==> config.mk <==
export PLATFORM = ihp-sg13g2
export DESIGN_NAME = level_sequencer
export DESIGN_NICKNAME = d
export VERILOG_FILES = /design/src/rtl/level_sequencer.sv
export SDC_FILE = /design/constraint.sdc
export NUM_CORES = 1
export LEC_CHECK = 0
export ABC_AREA = 0
export BUFFER_PORTS_ARGS = -buffer_cell sg13g2_buf_2
export CAP_MARGIN = 20
export CELL_PAD_IN_SITES_DETAIL_PLACEMENT = 1
export CELL_PAD_IN_SITES_GLOBAL_PLACEMENT = 2
export CORE_MARGIN = 20
export CORE_UTILIZATION = 37
export DETAILED_ROUTE_END_ITERATION = 12
export PLACE_DENSITY = 0.8
export SYNTH_ARGS = -nofsm -noshare
export SYNTH_HDL_FRONTEND = slang
export SYNTH_SLANG_ARGS = --single-unit
==> constraint.sdc <==
create_clock -name Clk100M -period 1.4 [get_ports Clk100M]
set_input_delay 0.21 -clock Clk100M [delete_from_list [all_inputs] [get_ports Clk100M]]
set_output_delay 0.21 -clock Clk100M [all_outputs]
set_load 0.02 [all_outputs]
==> src/rtl/level_sequencer.sv <==
// Game-flow controller: starts levels, times the play phase from a 1 Hz tick,
// and drives the initiator side of the post-period postSig/levelComplete handshake.
module level_sequencer #(
  parameter int unsigned NUM_LEVELS     = 8,
  parameter int unsigned PLAY_TIME_S    = 30,
  parameter int unsigned POST_TIMEOUT_S = 10
) (
  input  logic       Clk100M,
  input  logic       Reset,
  input  logic       tick1Hz,
  input  logic       startBtn,
  input  logic       playDone,
  input  logic       levelComplete,
  output logic       postSig,
  output logic       playEn,
  output logic [3:0] level,
  output logic [5:0] secLeft,
  output logic       gameWon,
  output logic       errFlag,
  output logic [2:0] state
);

  localparam int unsigned SEC_W = 6;
  localparam int unsigned LVL_W = 4;

  localparam logic [2:0] ST_IDLE = 3'd0;
  localparam logic [2:0] ST_PLAY = 3'd1;
  localparam logic [2:0] ST_POST = 3'd2;
  localparam logic [2:0] ST_WIN  = 3'd3;
  localparam logic [2:0] ST_ERR  = 3'd4;

  localparam logic [SEC_W-1:0] PLAY_LOAD  = SEC_W'(PLAY_TIME_S);
  localparam logic [SEC_W-1:0] POST_LIMIT = SEC_W'(POST_TIMEOUT_S);
  localparam logic [LVL_W-1:0] LAST_LEVEL = LVL_W'(NUM_LEVELS - 1);

  logic [2:0]       state_q, state_d;
  logic [LVL_W-1:0] level_q, level_d;
  logic [SEC_W-1:0] sec_q, sec_d;
  logic [SEC_W-1:0] timer_q, timer_d;
  logic             armed_q, armed_d;
  logic             post_q, play_q, won_q, err_q;

  logic [SEC_W-1:0] timer_inc_c;
  logic             accept_c;
  logic             timeout_c;
  logic             play_end_c;

  // State register plus outputs decoded from the next state, so they move with it
  always_ff @(posedge Clk100M) begin
    if (Reset) begin
      state_q <= ST_IDLE;
      level_q <= '0;
      sec_q   <= '0;
      timer_q <= '0;
      armed_q <= 1'b0;
      post_q  <= 1'b0;
      play_q  <= 1'b0;
      won_q   <= 1'b0;
      err_q   <= 1'b0;
    end else begin
      state_q <= state_d;
      level_q <= level_d;
      sec_q   <= sec_d;
      timer_q <= timer_d;
      armed_q <= armed_d;
      post_q  <= (state_d == ST_POST);
      play_q  <= (state_d == ST_PLAY);
      won_q   <= (state_d == ST_WIN);
      err_q   <= (state_d == ST_ERR);
    end
  end

  // Next-state logic
  always_comb begin
    state_d     = state_q;
    level_d     = level_q;
    sec_d       = sec_q;
    timer_d     = timer_q;
    armed_d     = armed_q;
    timer_inc_c = timer_q + SEC_W'(1);
    // A response only counts once a low level has been seen in this POST
    accept_c    = armed_q & levelComplete;
    timeout_c   = tick1Hz & (timer_inc_c == POST_LIMIT);
    play_end_c  = playDone | (tick1Hz & (sec_q == SEC_W'(1)));

    case (state_q)
      ST_IDLE: begin
        level_d = '0;
        sec_d   = '0;
        if (startBtn) begin
          state_d = ST_PLAY;
          sec_d   = PLAY_LOAD;
        end
      end

      ST_PLAY: begin
        if (play_end_c) begin
          state_d = ST_POST;
          sec_d   = '0;
          timer_d = '0;
          armed_d = 1'b0;
        end else if (tick1Hz) begin
          sec_d = sec_q - SEC_W'(1);
        end
      end

      ST_POST: begin
        sec_d = '0;
        if (!armed_q && !levelComplete) begin
          armed_d = 1'b1;
        end
        if (tick1Hz) begin
          timer_d = timer_inc_c;
        end
        // Completion takes priority over a coincident timeout
        if (accept_c) begin
          if (level_q == LAST_LEVEL) begin
            state_d = ST_WIN;
          end else begin
            state_d = ST_PLAY;
            level_d = level_q + LVL_W'(1);
            sec_d   = PLAY_LOAD;
          end
        end else if (timeout_c) begin
          state_d = ST_ERR;
        end
      end

      ST_WIN, ST_ERR: begin
        sec_d = '0;
        if (startBtn) begin
          state_d = ST_IDLE;
          level_d = '0;
        end
      end

      default: begin
        state_d = ST_IDLE;
        level_d = '0;
        sec_d   = '0;
        timer_d = '0;
        armed_d = 1'b0;
      end
    endcase
  end

  assign state   = state_q;
  assign level   = level_q;
  assign secLeft = sec_q;
  assign postSig = post_q;
  assign playEn  = play_q;
  assign gameWon = won_q;
  assign errFlag = err_q;

endmodule

### Word level (Yosys, flattened, before mapping)

Index checks and enable logic that the tools add are counted.

| storage, ports and cells | value |
|---|---|
| flip-flop bits (word level) | 24 |

| operators by class | value |
|---|---|
| add/subtract/negate cells | 3 |
| equality and inequality tests | 18 |
| mux-type cells | 23 |
| bitwise operators | 6 |
| reduce and logical (&&, ||, !) cells | 9 |

Operators with widths:

| operator | count |
|---|---|
| case mux 6 bit (3 select lines) | 2 |
| 2-to-1 mux 6 bit | 4 |
| 2-to-1 mux 3 bit | 5 |
| 2-to-1 mux 5 bit | 3 |
| equality test 3 x 2 -> 1 bit, second input constant | 4 |
| 2-to-1 mux 4 bit | 3 |
| != test 2 bit, second input constant | 6 |
| case mux 3 bit (4 select lines) | 1 |
| case mux 4 bit (3 select lines) | 1 |
| adder 6 x 1 -> 6 bit, second input constant | 1 |
| equality test 3 x 1 -> 1 bit, second input constant | 2 |
| equality test 3 bit, second input constant | 2 |
| equality test 6 x 1 -> 1 bit, second input constant | 1 |
| equality test 6 x 4 -> 1 bit, second input constant | 1 |
| AND reduction 3 bit | 2 |
| subtractor 6 x 1 -> 6 bit, second input constant | 1 |
| adder 4 x 1 -> 4 bit, second input constant | 1 |
| equality test 4 x 3 -> 1 bit, second input constant | 1 |
| AND reduction 4 bit | 1 |
| AND 1 bit | 3 |
| logical NOT 3 bit | 1 |
| != test 3 bit, second input constant | 1 |
| case mux 1 bit (3 select lines) | 1 |
| OR reduction 3 bit | 1 |
| 7 further kinds | 10 |

### Logic depth before layout (Yosys ltp)

Gate-level depths: netlist of run 1.

| depth | value |
|---|---|
| depth after elaboration | 7 |
| mapped depth | 7 |
| gate-level depth less buffers | 5 |

### Worst setup path after synthesis of run 1

OpenSTA, ideal clock, no wires.

| timing | value |
|---|---|
| path kind | reg2reg |
| from | reg state_q[1], in the netlist state[1] |
| to | reg timer_q[5] |
| arrival | 0.999 ns |
| data required time | 1.261 ns |
| path slack | 0.262 ns |
| cell stages (with the launch flop) | 7 |
| buffers on the path | 1 |
| cells stage by stage | dfrbpq_1 buf_16 nor2b_2 nor2b_2 nand3_1 or2_1 a221oi_1 |

| on the way | value |
|---|---|
| longest elaborated chain between the ends | 4 |
| elaborated cells on any way between the ends | 11 |
| those cells by class | 6 x eq/ne; 1 x mux; 1 x bitwise; 3 x reduce/logical |

RTL lines:

| item | RTL line | source |
|---|---|---|
| from (decl) | 36 | `logic [2:0] state_q, state_d;` |
| from (signal assigned) | 61 | `state_q <= state_d;` |
| equality test 3 x 2 -> 1 bit, or another cell as far along | 86 | `case (state_q)` |
| OR reduction 3 bit (no line) | -- |  |
| NOT 1 bit (no line) | -- |  |
| AND reduction 3 bit (no line) | -- |  |
| to (signal assigned) | 64 | `timer_q <= timer_d;` |
| to (decl) | 39 | `logic [SEC_W-1:0] timer_q, timer_d;` |

Parallel ways exist; a longest one is shown, timed or not.
A chain may end at the register's enable or synchronous reset.

### Final worst setup path of run 1

| timing | value |
|---|---|
| from | reg state_q[1], in the netlist state[1] |
| to | reg level_q[2], in the netlist level[2] |

| on the way | value |
|---|---|
| longest elaborated chain between the ends | 4 |
| elaborated cells on any way between the ends | 11 |
| those cells by class | 7 x eq/ne; 1 x mux; 1 x bitwise; 2 x reduce/logical |

RTL lines:

| item | RTL line | source |
|---|---|---|
| equality test 3 x 2 -> 1 bit / equality test 3 bit (equally long branches) | 86 |  |
| OR reduction 2 bit | 86 |  |
| != test 2 bit (no line) | -- |  |
| AND reduction 4 bit (no line) | -- |  |
| to (signal assigned) | 62 | `level_q <= level_d;` |
| to (decl) | 37 | `logic [LVL_W-1:0] level_q, level_d;` |

Parallel ways exist; a longest one is shown, timed or not.

==> results.sh, run 1 <==
export IMPL_status="complete, no violations"
export IMPL_grt_use_total_pct=4.65
export IMPL_dieArea_sq_mm=0.0148
export IMPL_die_h_microns=122
export IMPL_fin_crit_sh_pct=87.7
export IMPL_cts_tree="done"
export IMPL_ctsHtreeMaxLevel=2
export IMPL_multi_input_area_sq_mm=0.00114
export IMPL_timing_setup_tns_ns=0
export IMPL_holdBufCountCts=0
export IMPL_cap_violations=0
export IMPL_hpwl_microns=3850
export IMPL_drt_pass1_iter_count=3
export IMPL_synth_cell_types=33
export IMPL_cts_buffer_depth=2
export IMPL_port_buffer_count=22
export IMPL_place_congestion=0.480
export IMPL_wl_metal2_microns=2560
export IMPL_rsz0062_at_grt="no"
export IMPL_hold_viol_final=0
export IMPL_cts_sink_count=23
export IMPL_crit_arrival_ns=1.30
export IMPL_synth_common_cells="dfrbpq_1 (23), inv_1 (13), o21ai_1 (13)"
export IMPL_antenna_found_initial=0
export IMPL_dr_wl_metal4_microns=15
export IMPL_drive_gt1_share_pct=16.1
export IMPL_synth_top_area_share_pct=45.6
export IMPL_row_count=20
export IMPL_num_nets_final=218
export IMPL_syn_to_final_growth_pct=15.4
export IMPL_n_antenna_cell=0
export IMPL_ys_ff_latch=23
export IMPL_syn_instance_count=160
export IMPL_start_kind="flop"
export IMPL_worst_path_max_delay_cell="dfrbpq_1"
export IMPL_drv_fanout=0
export IMPL_n_fill_cell=459
export IMPL_crit_family="simple AND/OR/NAND/NOR gates"
export IMPL_finalCriticalPeriod_ns=1.23
export IMPL_seqCellArea_sq_mm=0.00113
export IMPL_post_cts_setup_buffer_count=0
export IMPL_grt_pass1_vias=1263
export IMPL_die_w_microns=122
export IMPL_timing_fmax_mhz=815
export IMPL_path_clk_slew_ns=0.05
export IMPL_synth_area_sq_mm=0.00247
export IMPL_drtIter0Drc=49
export IMPL_cts_resized=0
export IMPL_postLayoutCellArea_sq_mm=0.00285
export IMPL_ys_warn_count=1
export IMPL_critical_path_class="reg2reg"
export IMPL_synth_most_common_cell="dfrbpq_1"
export IMPL_overflow=0
export IMPL_yosys_top_cells_area="dfrbpq_1 (46%), o21ai_1 (4.8%), a221oi_1 (4.7%)"
export IMPL_vias_per_cell=5.73
export IMPL_end_kind="flop"
export IMPL_synth_ff_type="dfrbpq_1"
export IMPL_cts_made_buffers=5
export IMPL_pwr_density_cell_mw_per_mm2=488
export IMPL_max_slew_margin_rel_pct=86.2
export IMPL_ir_drop_mv=2.17
export IMPL_max_stage_delay_ns=0.27
export IMPL_grt_pass1_wl_microns=7600
export IMPL_ys_seq_area_share_pct=45.6
export IMPL_ant_nets=0
export IMPL_worstPathCellList="nor2b_2 > nand2b_1 > buf_1 > or4_1 > a21oi_1"
export IMPL_cp_buffers_inverters=1
export IMPL_grt_start_max_net_pins=9
export IMPL_finalWirelength_microns=4850
export IMPL_wl_per_cell_microns=23.0
export IMPL_finalSetupViolCount=0
export IMPL_worst_pin_slew_ns=0.345
export IMPL_fin_skew_ns=0.00739
export IMPL_start_util_pct=40.3
export IMPL_n_tap_cell=0
export IMPL_cts_root_buffer="buf_4"
export IMPL_min_path_type="in2reg"
export IMPL_coreArea_sq_mm=0.00613
export IMPL_placed_cell_area_sq_mm=0.00277
export IMPL_via_count=1209
export IMPL_required_ns=1.47
export IMPL_insertion_delay_ns=0.19
export IMPL_syn_avg_cell_area_sq_um=15.4
export IMPL_drc=0
export IMPL_synth_largest_area_cell="dfrbpq_1"
export IMPL_p_leak_nw=191
export IMPL_slew_violations=0
export IMPL_path_max_fanout=8
export IMPL_dr_wl_metal3_microns=2280
export IMPL_ios=23
export IMPL_fin_util_pct=46.5
kinds of logic after synthesis:
| group | after synthesis | synth area share [%] |
|---|---|---|
| AO/OA/AOI/OAI | 42 | 18.3 |
| XOR/XNOR | 2 | 1.17 |
| buffers and inverters | 21 | 7.78 |
| flip-flops | 23 | 45.6 |
| multiplexers | 1 | 0.808 |
| other | 1 | 0.294 |
| AND/OR/NAND/NOR | 70 | 26.1 |
per-stage QoR:
step	power (mW)	setup slack (ns)	hold slack (ns)	cells
5_1_grt	1.45	0.0467	0.249	211
2_1_floorplan	1.08	0.262	0.283	182
4_1_cts	1.41	0.175	0.251	211
3_5_place_dp	1.12	0.183	0.304	205
3_3_place_gp	1.12	0.179	0.297	205
6_report	1.39	0.173	0.257	211
worst min-delay path, stage by stage:
cell,delay (ns)
buf_2,0.07
or4_1,0.09
o21ai_1,0.04
state kept, by name (all words and copies together) (netlist names):
signal	count
state	2
secLeft	6
armed_q	1
gameWon	1
level	4
errFlag	1
timer_q	6
postSig	1
playEn	1
power breakdown:
part | switching, mW | internal [mW] | total [mW]
Combinational | 0.109 | 0.0668 | 0.176
Sequential | 0.0157 | 0.919 | 0.935
Clock | 0.147 | 0.134 | 0.281
cell type report:
type,instances,share of cell area (%)
Multi-Input combinational cell,115,40.1
Sequential cell,23,39.5
Timing Repair Buffer,30,9.03
Tie cell,23,5.85
Inverter,14,2.74
Clock buffer,5,2.54
Clock inverter,1,0.191
worst paths after layout:
kind | startpoint | end | slack [ns] | depth (start not counted)
setup / recovery | state[1] | level[2] | 0.17 | 5
hold reg to reg | timer_q[1] | timer_q[1] | 0.31 | 2
hold / removal | Reset | timer_q[2] | 0.26 | 3
setup reg to reg | state[1] | level[2] | 0.17 | 5
per-layer routing:
| metal | share of wire, % | global-route usage, % | vias to the layer above |
|---|---|---|---|
| Metal5 | 0 | 0 | - |
| Metal1 | - | - | 659 |
| Metal4 | 0.31 | 0 | 0 |
| Metal2 | 53 | 11.1 | 546 |
| Metal3 | 47 | 7.87 | 4 |
cell usage in the layout, fill, tap and decap left out:
cell and count:
xnor2_1 1, a22oi_1 5, nand4_1 4, buf_2 22, o21ai_1 13, nand2b_1 7
or2_1 3, inv_2 1, a21o_1 5, buf_1 8, nor2_2 1, a221oi_1 8
nand3b_1 1, nand2_1 8, nor4_1 1, buf_4 5, dfrbpq_1 23, nand3_1 7
nor3_1 6, nor2b_2 3, or4_1 2, mux2_2 1, and2_1 8, nor2_1 12
nor2b_1 4, tiehi 23, a21oi_1 11, xor2_1 1, and3_1 2, nand2_2 1
inv_1 14
(Power assumes the default switching activity.)
==> inputs of run 2 (changes only) <==
Settings changed: ABC_AREA 0 to 1, CORE_MARGIN 20 to 30, CORE_UTILIZATION 37 to 35, PLACE_DENSITY 0.8 to 0.78, SLEW_MARGIN set to 20.
==> run 2 against run 1 <==
Maximum frequency up 3.5%. Final cell count up 3.8%. Via count down 4.5%. Combinational power down 18%. Routed wire length up 5.3%. Flip-flop and latch count unchanged. Design area down 0.51%. Sequential share of layout area up 0.20 points.
==> results.sh, run 2 <==
export IMPL_status="complete, no violations"
export IMPL_worst_pin_slew_ns=0.197
export IMPL_multi_input_area_sq_mm=0.00108
export IMPL_max_slew_margin_rel_pct=92.1
export IMPL_hpwl_microns=4170
export IMPL_p_leak_nw=218
export IMPL_holdBufCountCts=0
export IMPL_grt_start_max_net_pins=9
export IMPL_cts_buffer_depth=2
export IMPL_power_switching_uw=261
export IMPL_synth_largest_area_cell="dfrbpq_1"
export IMPL_syn_instance_count=168
export IMPL_timing_setup_tns_ns=0
export IMPL_cts_sink_count=23
export IMPL_crit_arrival_ns=1.27
export IMPL_ios=23
export IMPL_finalWirelength_microns=5100
export IMPL_grt_pass1_wl_microns=7930
export IMPL_required_ns=1.48
export IMPL_slew_violations=0
export IMPL_via_count=1155
export IMPL_fin_skew_ns=0.00492
export IMPL_timing_fmax_mhz=843
export IMPL_grt_use_total_pct=3.54
export IMPL_synth_common_cells="nor2_1 (26), dfrbpq_1 (23), inv_1 (17)"
export IMPL_vias_per_cell=5.27
export IMPL_cts_tree="done"
export IMPL_critical_path_class="reg2reg"
export IMPL_mostFrequentLayoutCells="nor2_1 (26), dfrbpq_1 (23), tiehi (23)"
export IMPL_drive_gt1_share_pct=23.3
export IMPL_syn_avg_cell_area_sq_um=14.3
export IMPL_n_fill_cell=504
export IMPL_syn_to_final_growth_pct=17.9
export IMPL_ys_ff_latch=23
export IMPL_pwr_density_cell_mw_per_mm2=480
export IMPL_cap_violations=0
export IMPL_drc=0
export IMPL_drt_pass1_iter_count=3
export IMPL_row_count=21
export IMPL_die_w_microns=143
export IMPL_layoutNonFillerInstCount=219
export IMPL_drtIter0Drc=36
export IMPL_start_util_pct=36.7
export IMPL_cts_root_buffer="buf_4"
export IMPL_synth_ff_type="dfrbpq_1"
export IMPL_overflow=0
export IMPL_n_antenna_cell=0
export IMPL_synth_top_area_share_pct=46.8
export IMPL_ir_drop_mv=5.80
export IMPL_combPwrFrac_pct=10.6
export IMPL_finalCriticalPeriod_ns=1.19
export IMPL_yosys_top_cells_area="dfrbpq_1 (47%), nor2_1 (7.8%), a21oi_1 (6.0%)"
export IMPL_seqCellArea_sq_mm=0.00113
export IMPL_path_clk_slew_ns=0.05
export IMPL_final_common_cell="nor2_1"
export IMPL_grt_pass1_vias=1261
export IMPL_finalSetupViolCount=0
export IMPL_pwr_share_seq_pct=68.6
export IMPL_synth_most_common_cell="nor2_1"
export IMPL_n_tap_cell=0
export IMPL_hold_viol_final=0
export IMPL_fin_crit_sh_pct=84.7
export IMPL_ys_seq_area_share_pct=46.8
export IMPL_path_max_fanout=4
export IMPL_power_total_mw=1.36
export IMPL_synth_area_sq_mm=0.00241
export IMPL_drv_fanout=0
export IMPL_dieArea_sq_mm=0.0204
export IMPL_place_congestion=0.479
export IMPL_min_path_type="in2reg"
export IMPL_place_inst=213
export IMPL_ys_warn_count=1
export IMPL_internal_power_mw=1.10
export IMPL_rsz0062_at_grt="no"
export IMPL_coreArea_sq_mm=0.00655
export IMPL_ant_nets=0
export IMPL_switching_share_pct=19.2
export IMPL_num_nets_final=226
export IMPL_antenna_found_initial=0
export IMPL_cts_resized=0
export IMPL_wl_per_cell_microns=23.3
export IMPL_insertion_delay_ns=0.19
export IMPL_ctsHtreeMaxLevel=2
export IMPL_clkPwrFrac_pct=20.8
export IMPL_synth_cell_types=28
export IMPL_post_cts_setup_buffer_count=0
export IMPL_start_kind="flop"
export IMPL_port_buffer_count=22
export IMPL_cts_made_buffers=5
export IMPL_die_h_microns=143
export IMPL_end_kind="flop"
-- run 2: cell types whose count changed after synthesis, sizes merged, moves of 3 or more --
cell    previous run  this run
and2               8         0
a221oi             8         0
nor2              13        27
nand2              9        22
a22oi              5         0
or2                3         0
a21oi             11        17
inv               14        25
nand2b             7         2
a21o               5         2
buf                7         3
-- run 2: cells by family (layout without fill, tap and decap cells) --
kind of cell	after synthesis	after routing	share of synthesized area, %
other	1	23	0.301
DFF	23	23	46.8
AOI/OAI and AO/OA	31	31	12.2
buffers and inverters	28	57	7.91
xor gates and xnor gates	4	4	2.41
and+or+nand+nor	81	81	30.4
-- run 2: final cells by class --
type | count | area share (%)
repair buffers | 26 | 8.06
multi-input cells | 116 | 38.2
clock inverters | 1 | 0.192
clock buffers | 5 | 2.56
inverters | 25 | 5.43
flip-flops and latches | 23 | 39.7
tie cells | 23 | 5.88
-- run 2: routing by layer --
layer	track usage, %	vias to the layer above	wire [microns]
Metal3	5.66	10	2250
Metal5	0	-	0
Metal2	8.84	506	2830
Metal1	-	639	-
Metal4	0	0	24
-- run 2: worst max-delay path: stages, from the launching register on --
cell	delay, ns
dfrbpq_1	0.23
nand2_2	0.07
nor2b_2	0.08
nand3_1	0.16
a21oi_1	0.17
nand2_1	0.10
nand2_2	0.05
nand2_2	0.05
nand2_2	0.04
nand2_2	0.05
nand2_2	0.04
nor2b_1	0.03
-- run 2: final timing paths --
kind,depth (start not counted),startpoint,endpoint,slack (ns)
worst min register to register,2,level[3],level[3],0.29
worst max-delay path,11,timer_q[0],gameWon,0.21
worst min-delay path,2,Reset,secLeft[5],0.19
worst max register to register,11,timer_q[0],gameWon,0.21
-- run 2: power by group through the flow --
| stage | Clock [mW] | Combinational (mW) | Sequential [mW] |
|---|---|---|---|
| detailed placement | 0 | 0.147 | 0.947 |
| global placement | 0 | 0.145 | 0.946 |
| global route | 0.316 | 0.164 | 0.936 |
| CTS | 0.297 | 0.147 | 0.934 |
| floorplan | 0 | 0.0917 | 0.953 |
| finish | 0.283 | 0.144 | 0.934 |
-- run 2: per-stage QoR --
step	area, sq um	hold WS [ns]	setup WS, ns	util (%)
after floorplan	2570	0.277	0.339	-
after global placement	2760	0.281	0.177	42.1
after detailed placement	2760	0.289	0.194	42.1
after CTS	2840	0.191	0.222	43.3
after global routing	2840	0.187	0.0812	43.3
final	2840	0.191	0.214	43.3
==> inputs of run 3 (changes only) <==
Settings changed: ABC_AREA 1 to 0, CORE_UTILIZATION 35 to 37, PLACE_DENSITY 0.78 to 0.8.
Clock period 1.4 ns to 1.2 ns, I/O delays scaled along.
==> run 3 against run 2 <==
Hold slack lost 0.041 ns. First-iteration DRC count grew 86%. Worst setup slack lost 0.11 ns. Combinational power grew 53%. Non-clock buffer count grew 13. Total power grew 21%. Register-to-register slack lost 0.11 ns. Sequential power grew 17%. Count of clock-buffer cells in the layout is the same.
==> results.sh, run 3 (synthesized netlist as in run 1, its figures left out) <==
export IMPL_cap_violations=0
export IMPL_grt_use_total_pct=3.77
export IMPL_row_count=21
export IMPL_drive_gt1_share_pct=18.2
export IMPL_required_ns=1.25
export IMPL_finalSetupViolCount=0
export IMPL_cts_tree="done"
export IMPL_power_total_mw=1.64
export IMPL_num_nets_final=227
export IMPL_hold_viol_final=0
export IMPL_overflow=0
export IMPL_fin_crit_sh_pct=91.7
export IMPL_p_leak_nw=207
export IMPL_pwr_density_cell_mw_per_mm2=559
export IMPL_cts_root_buffer="buf_4"
export IMPL_die_h_microns=142
export IMPL_max_slew_margin_rel_pct=92.0
export IMPL_start_kind="flop"
export IMPL_r2r_start="state[1]"
export IMPL_worstHoldStart="Reset"
export IMPL_die_w_microns=142
export IMPL_ir_drop_mv=5.76
export IMPL_cts_sink_count=23
export IMPL_cts_buffer_depth=2
export IMPL_timing_fmax_mhz=909
export IMPL_wl_per_cell_microns=24.9
export IMPL_fin_skew_ns=0.00766
export IMPL_start_util_pct=38.4
export IMPL_n_antenna_cell=0
export IMPL_fin_util_pct=45.6
export IMPL_hpwl_microns=4400
export IMPL_port_buffer_count=22
export IMPL_grt_start_max_net_pins=9
export IMPL_syn_to_final_growth_pct=18.9
export IMPL_startpoint="state[1]"
export IMPL_status="complete, no violations"
export IMPL_worst_pin_slew_ns=0.201
export IMPL_final_common_cell="buf_2"
export IMPL_crit_family="compound AO/OA/AOI/OAI gates"
export IMPL_max_stage_delay_ns=0.21
export IMPL_cts_made_buffers=5
export IMPL_coreArea_sq_mm=0.00644
export IMPL_crit_arrival_ns=1.15
export IMPL_vias_per_cell=5.64
export IMPL_layoutNonFillerInstCount=220
export IMPL_drt_pass1_iter_count=4
export IMPL_n_fill_cell=486
export IMPL_grt_pass1_wl_microns=8520
export IMPL_insertion_delay_ns=0.19
export IMPL_dr_wl_metal3_microns=2550
export IMPL_drv_fanout=0
export IMPL_drtIter0Drc=67
export IMPL_wl_metal2_microns=2900
export IMPL_ant_nets=0
export IMPL_crit_top_cell="buf_1"
export IMPL_finalWirelength_microns=5490
export IMPL_dieArea_sq_mm=0.0201
export IMPL_ios=23
export IMPL_worst_path_max_delay_cell="dfrbpq_1"
export IMPL_grt_pass1_vias=1362
export IMPL_place_congestion=0.491
export IMPL_critical_path_class="reg2reg"
export IMPL_end_kind="flop"
export IMPL_slew_violations=0
export IMPL_antenna_found_initial=0
export IMPL_path_clk_slew_ns=0.05
export IMPL_min_path_type="in2reg"
export IMPL_via_count=1240
export IMPL_cp_buffers_inverters=2
export IMPL_finalCriticalPeriod_ns=1.10
export IMPL_drc=0
export IMPL_ctsHtreeMaxLevel=2
export IMPL_worstPathCellList="buf_1 > nand3_1 > a21oi_1 > o21ai_1 > buf_1 > a221oi_1"
export IMPL_place_inst=212
export IMPL_dr_wl_metal4_microns=37
export IMPL_path_max_fanout=4
export IMPL_mostFrequentLayoutCells="buf_2 (25), dfrbpq_1 (23), tiehi (23)"
export IMPL_n_tap_cell=0
run 3: cell types whose count changed in the layout (fill, tap and decap cells not counted), moves of 5 or more:
cell	before	now
and2_1	0	7
inv_2	7	1
nand2_1	13	8
nand2b_1	1	6
nand2_2	9	1
nor2_1	26	12
a22oi_1	0	5
a21oi_1	16	11
buf_1	4	14
a221oi_1	0	8
run 3: per-stage QoR:
stage | area, sq um | hold slack, ns | TNS (ns) | setup slack [ns]
final | 2940 | 0.150 | 0 | 0.0999
after global routing | 2940 | 0.135 | -0.0190 | -0.0136
after CTS | 2900 | 0.145 | 0 | 0.0263
after detailed placement | 2830 | 0.303 | 0 | 0.0267
after global placement | 2830 | 0.300 | 0 | 0.0627
after floorplan | 2630 | 0.283 | 0 | 0.0622
run 3: worst paths after layout:
kind / to / slack, ns / depth (start not counted)
setup / recovery: secLeft[3] / 0.1 / 6
hold / removal: state[1] / 0.15 / 2
setup reg to reg: secLeft[3] / 0.1 / 6
hold reg to reg: level[3] / 0.31 / 1
run 3: area by class of cell:
cell class                 instances  area [sq um]  share of cell area, %
sequential                        23          1130                   38.4
clock buffer                       5          72.6                   2.47
timing repair buffer              39           328                   11.2
tie                               23           167                   5.68
clock inverter                     1          5.44                  0.185
inverter                          14          78.0                   2.66
multi-input combinational        115          1160                   39.5
run 3: timing repair:
item                                    4_1_cts  5_1_grt
hold buffers                                  0        0
gates resized for setup                       0        5
setup buffers                                 0        2
endpoints found under the setup margin        0       10
endpoints found under the hold margin         0        0
run 3: routing by layer:
layer	global-route usage (%)	part of all wire, %
Metal5	0	0
Metal4	0	0.67
Metal3	6.52	46
Metal2	8.79	53
run 3: power breakdown:
part	switching [mW]	internal, mW
sequential	0.0185	1.07
clock	0.175	0.156
combinational	0.134	0.0862
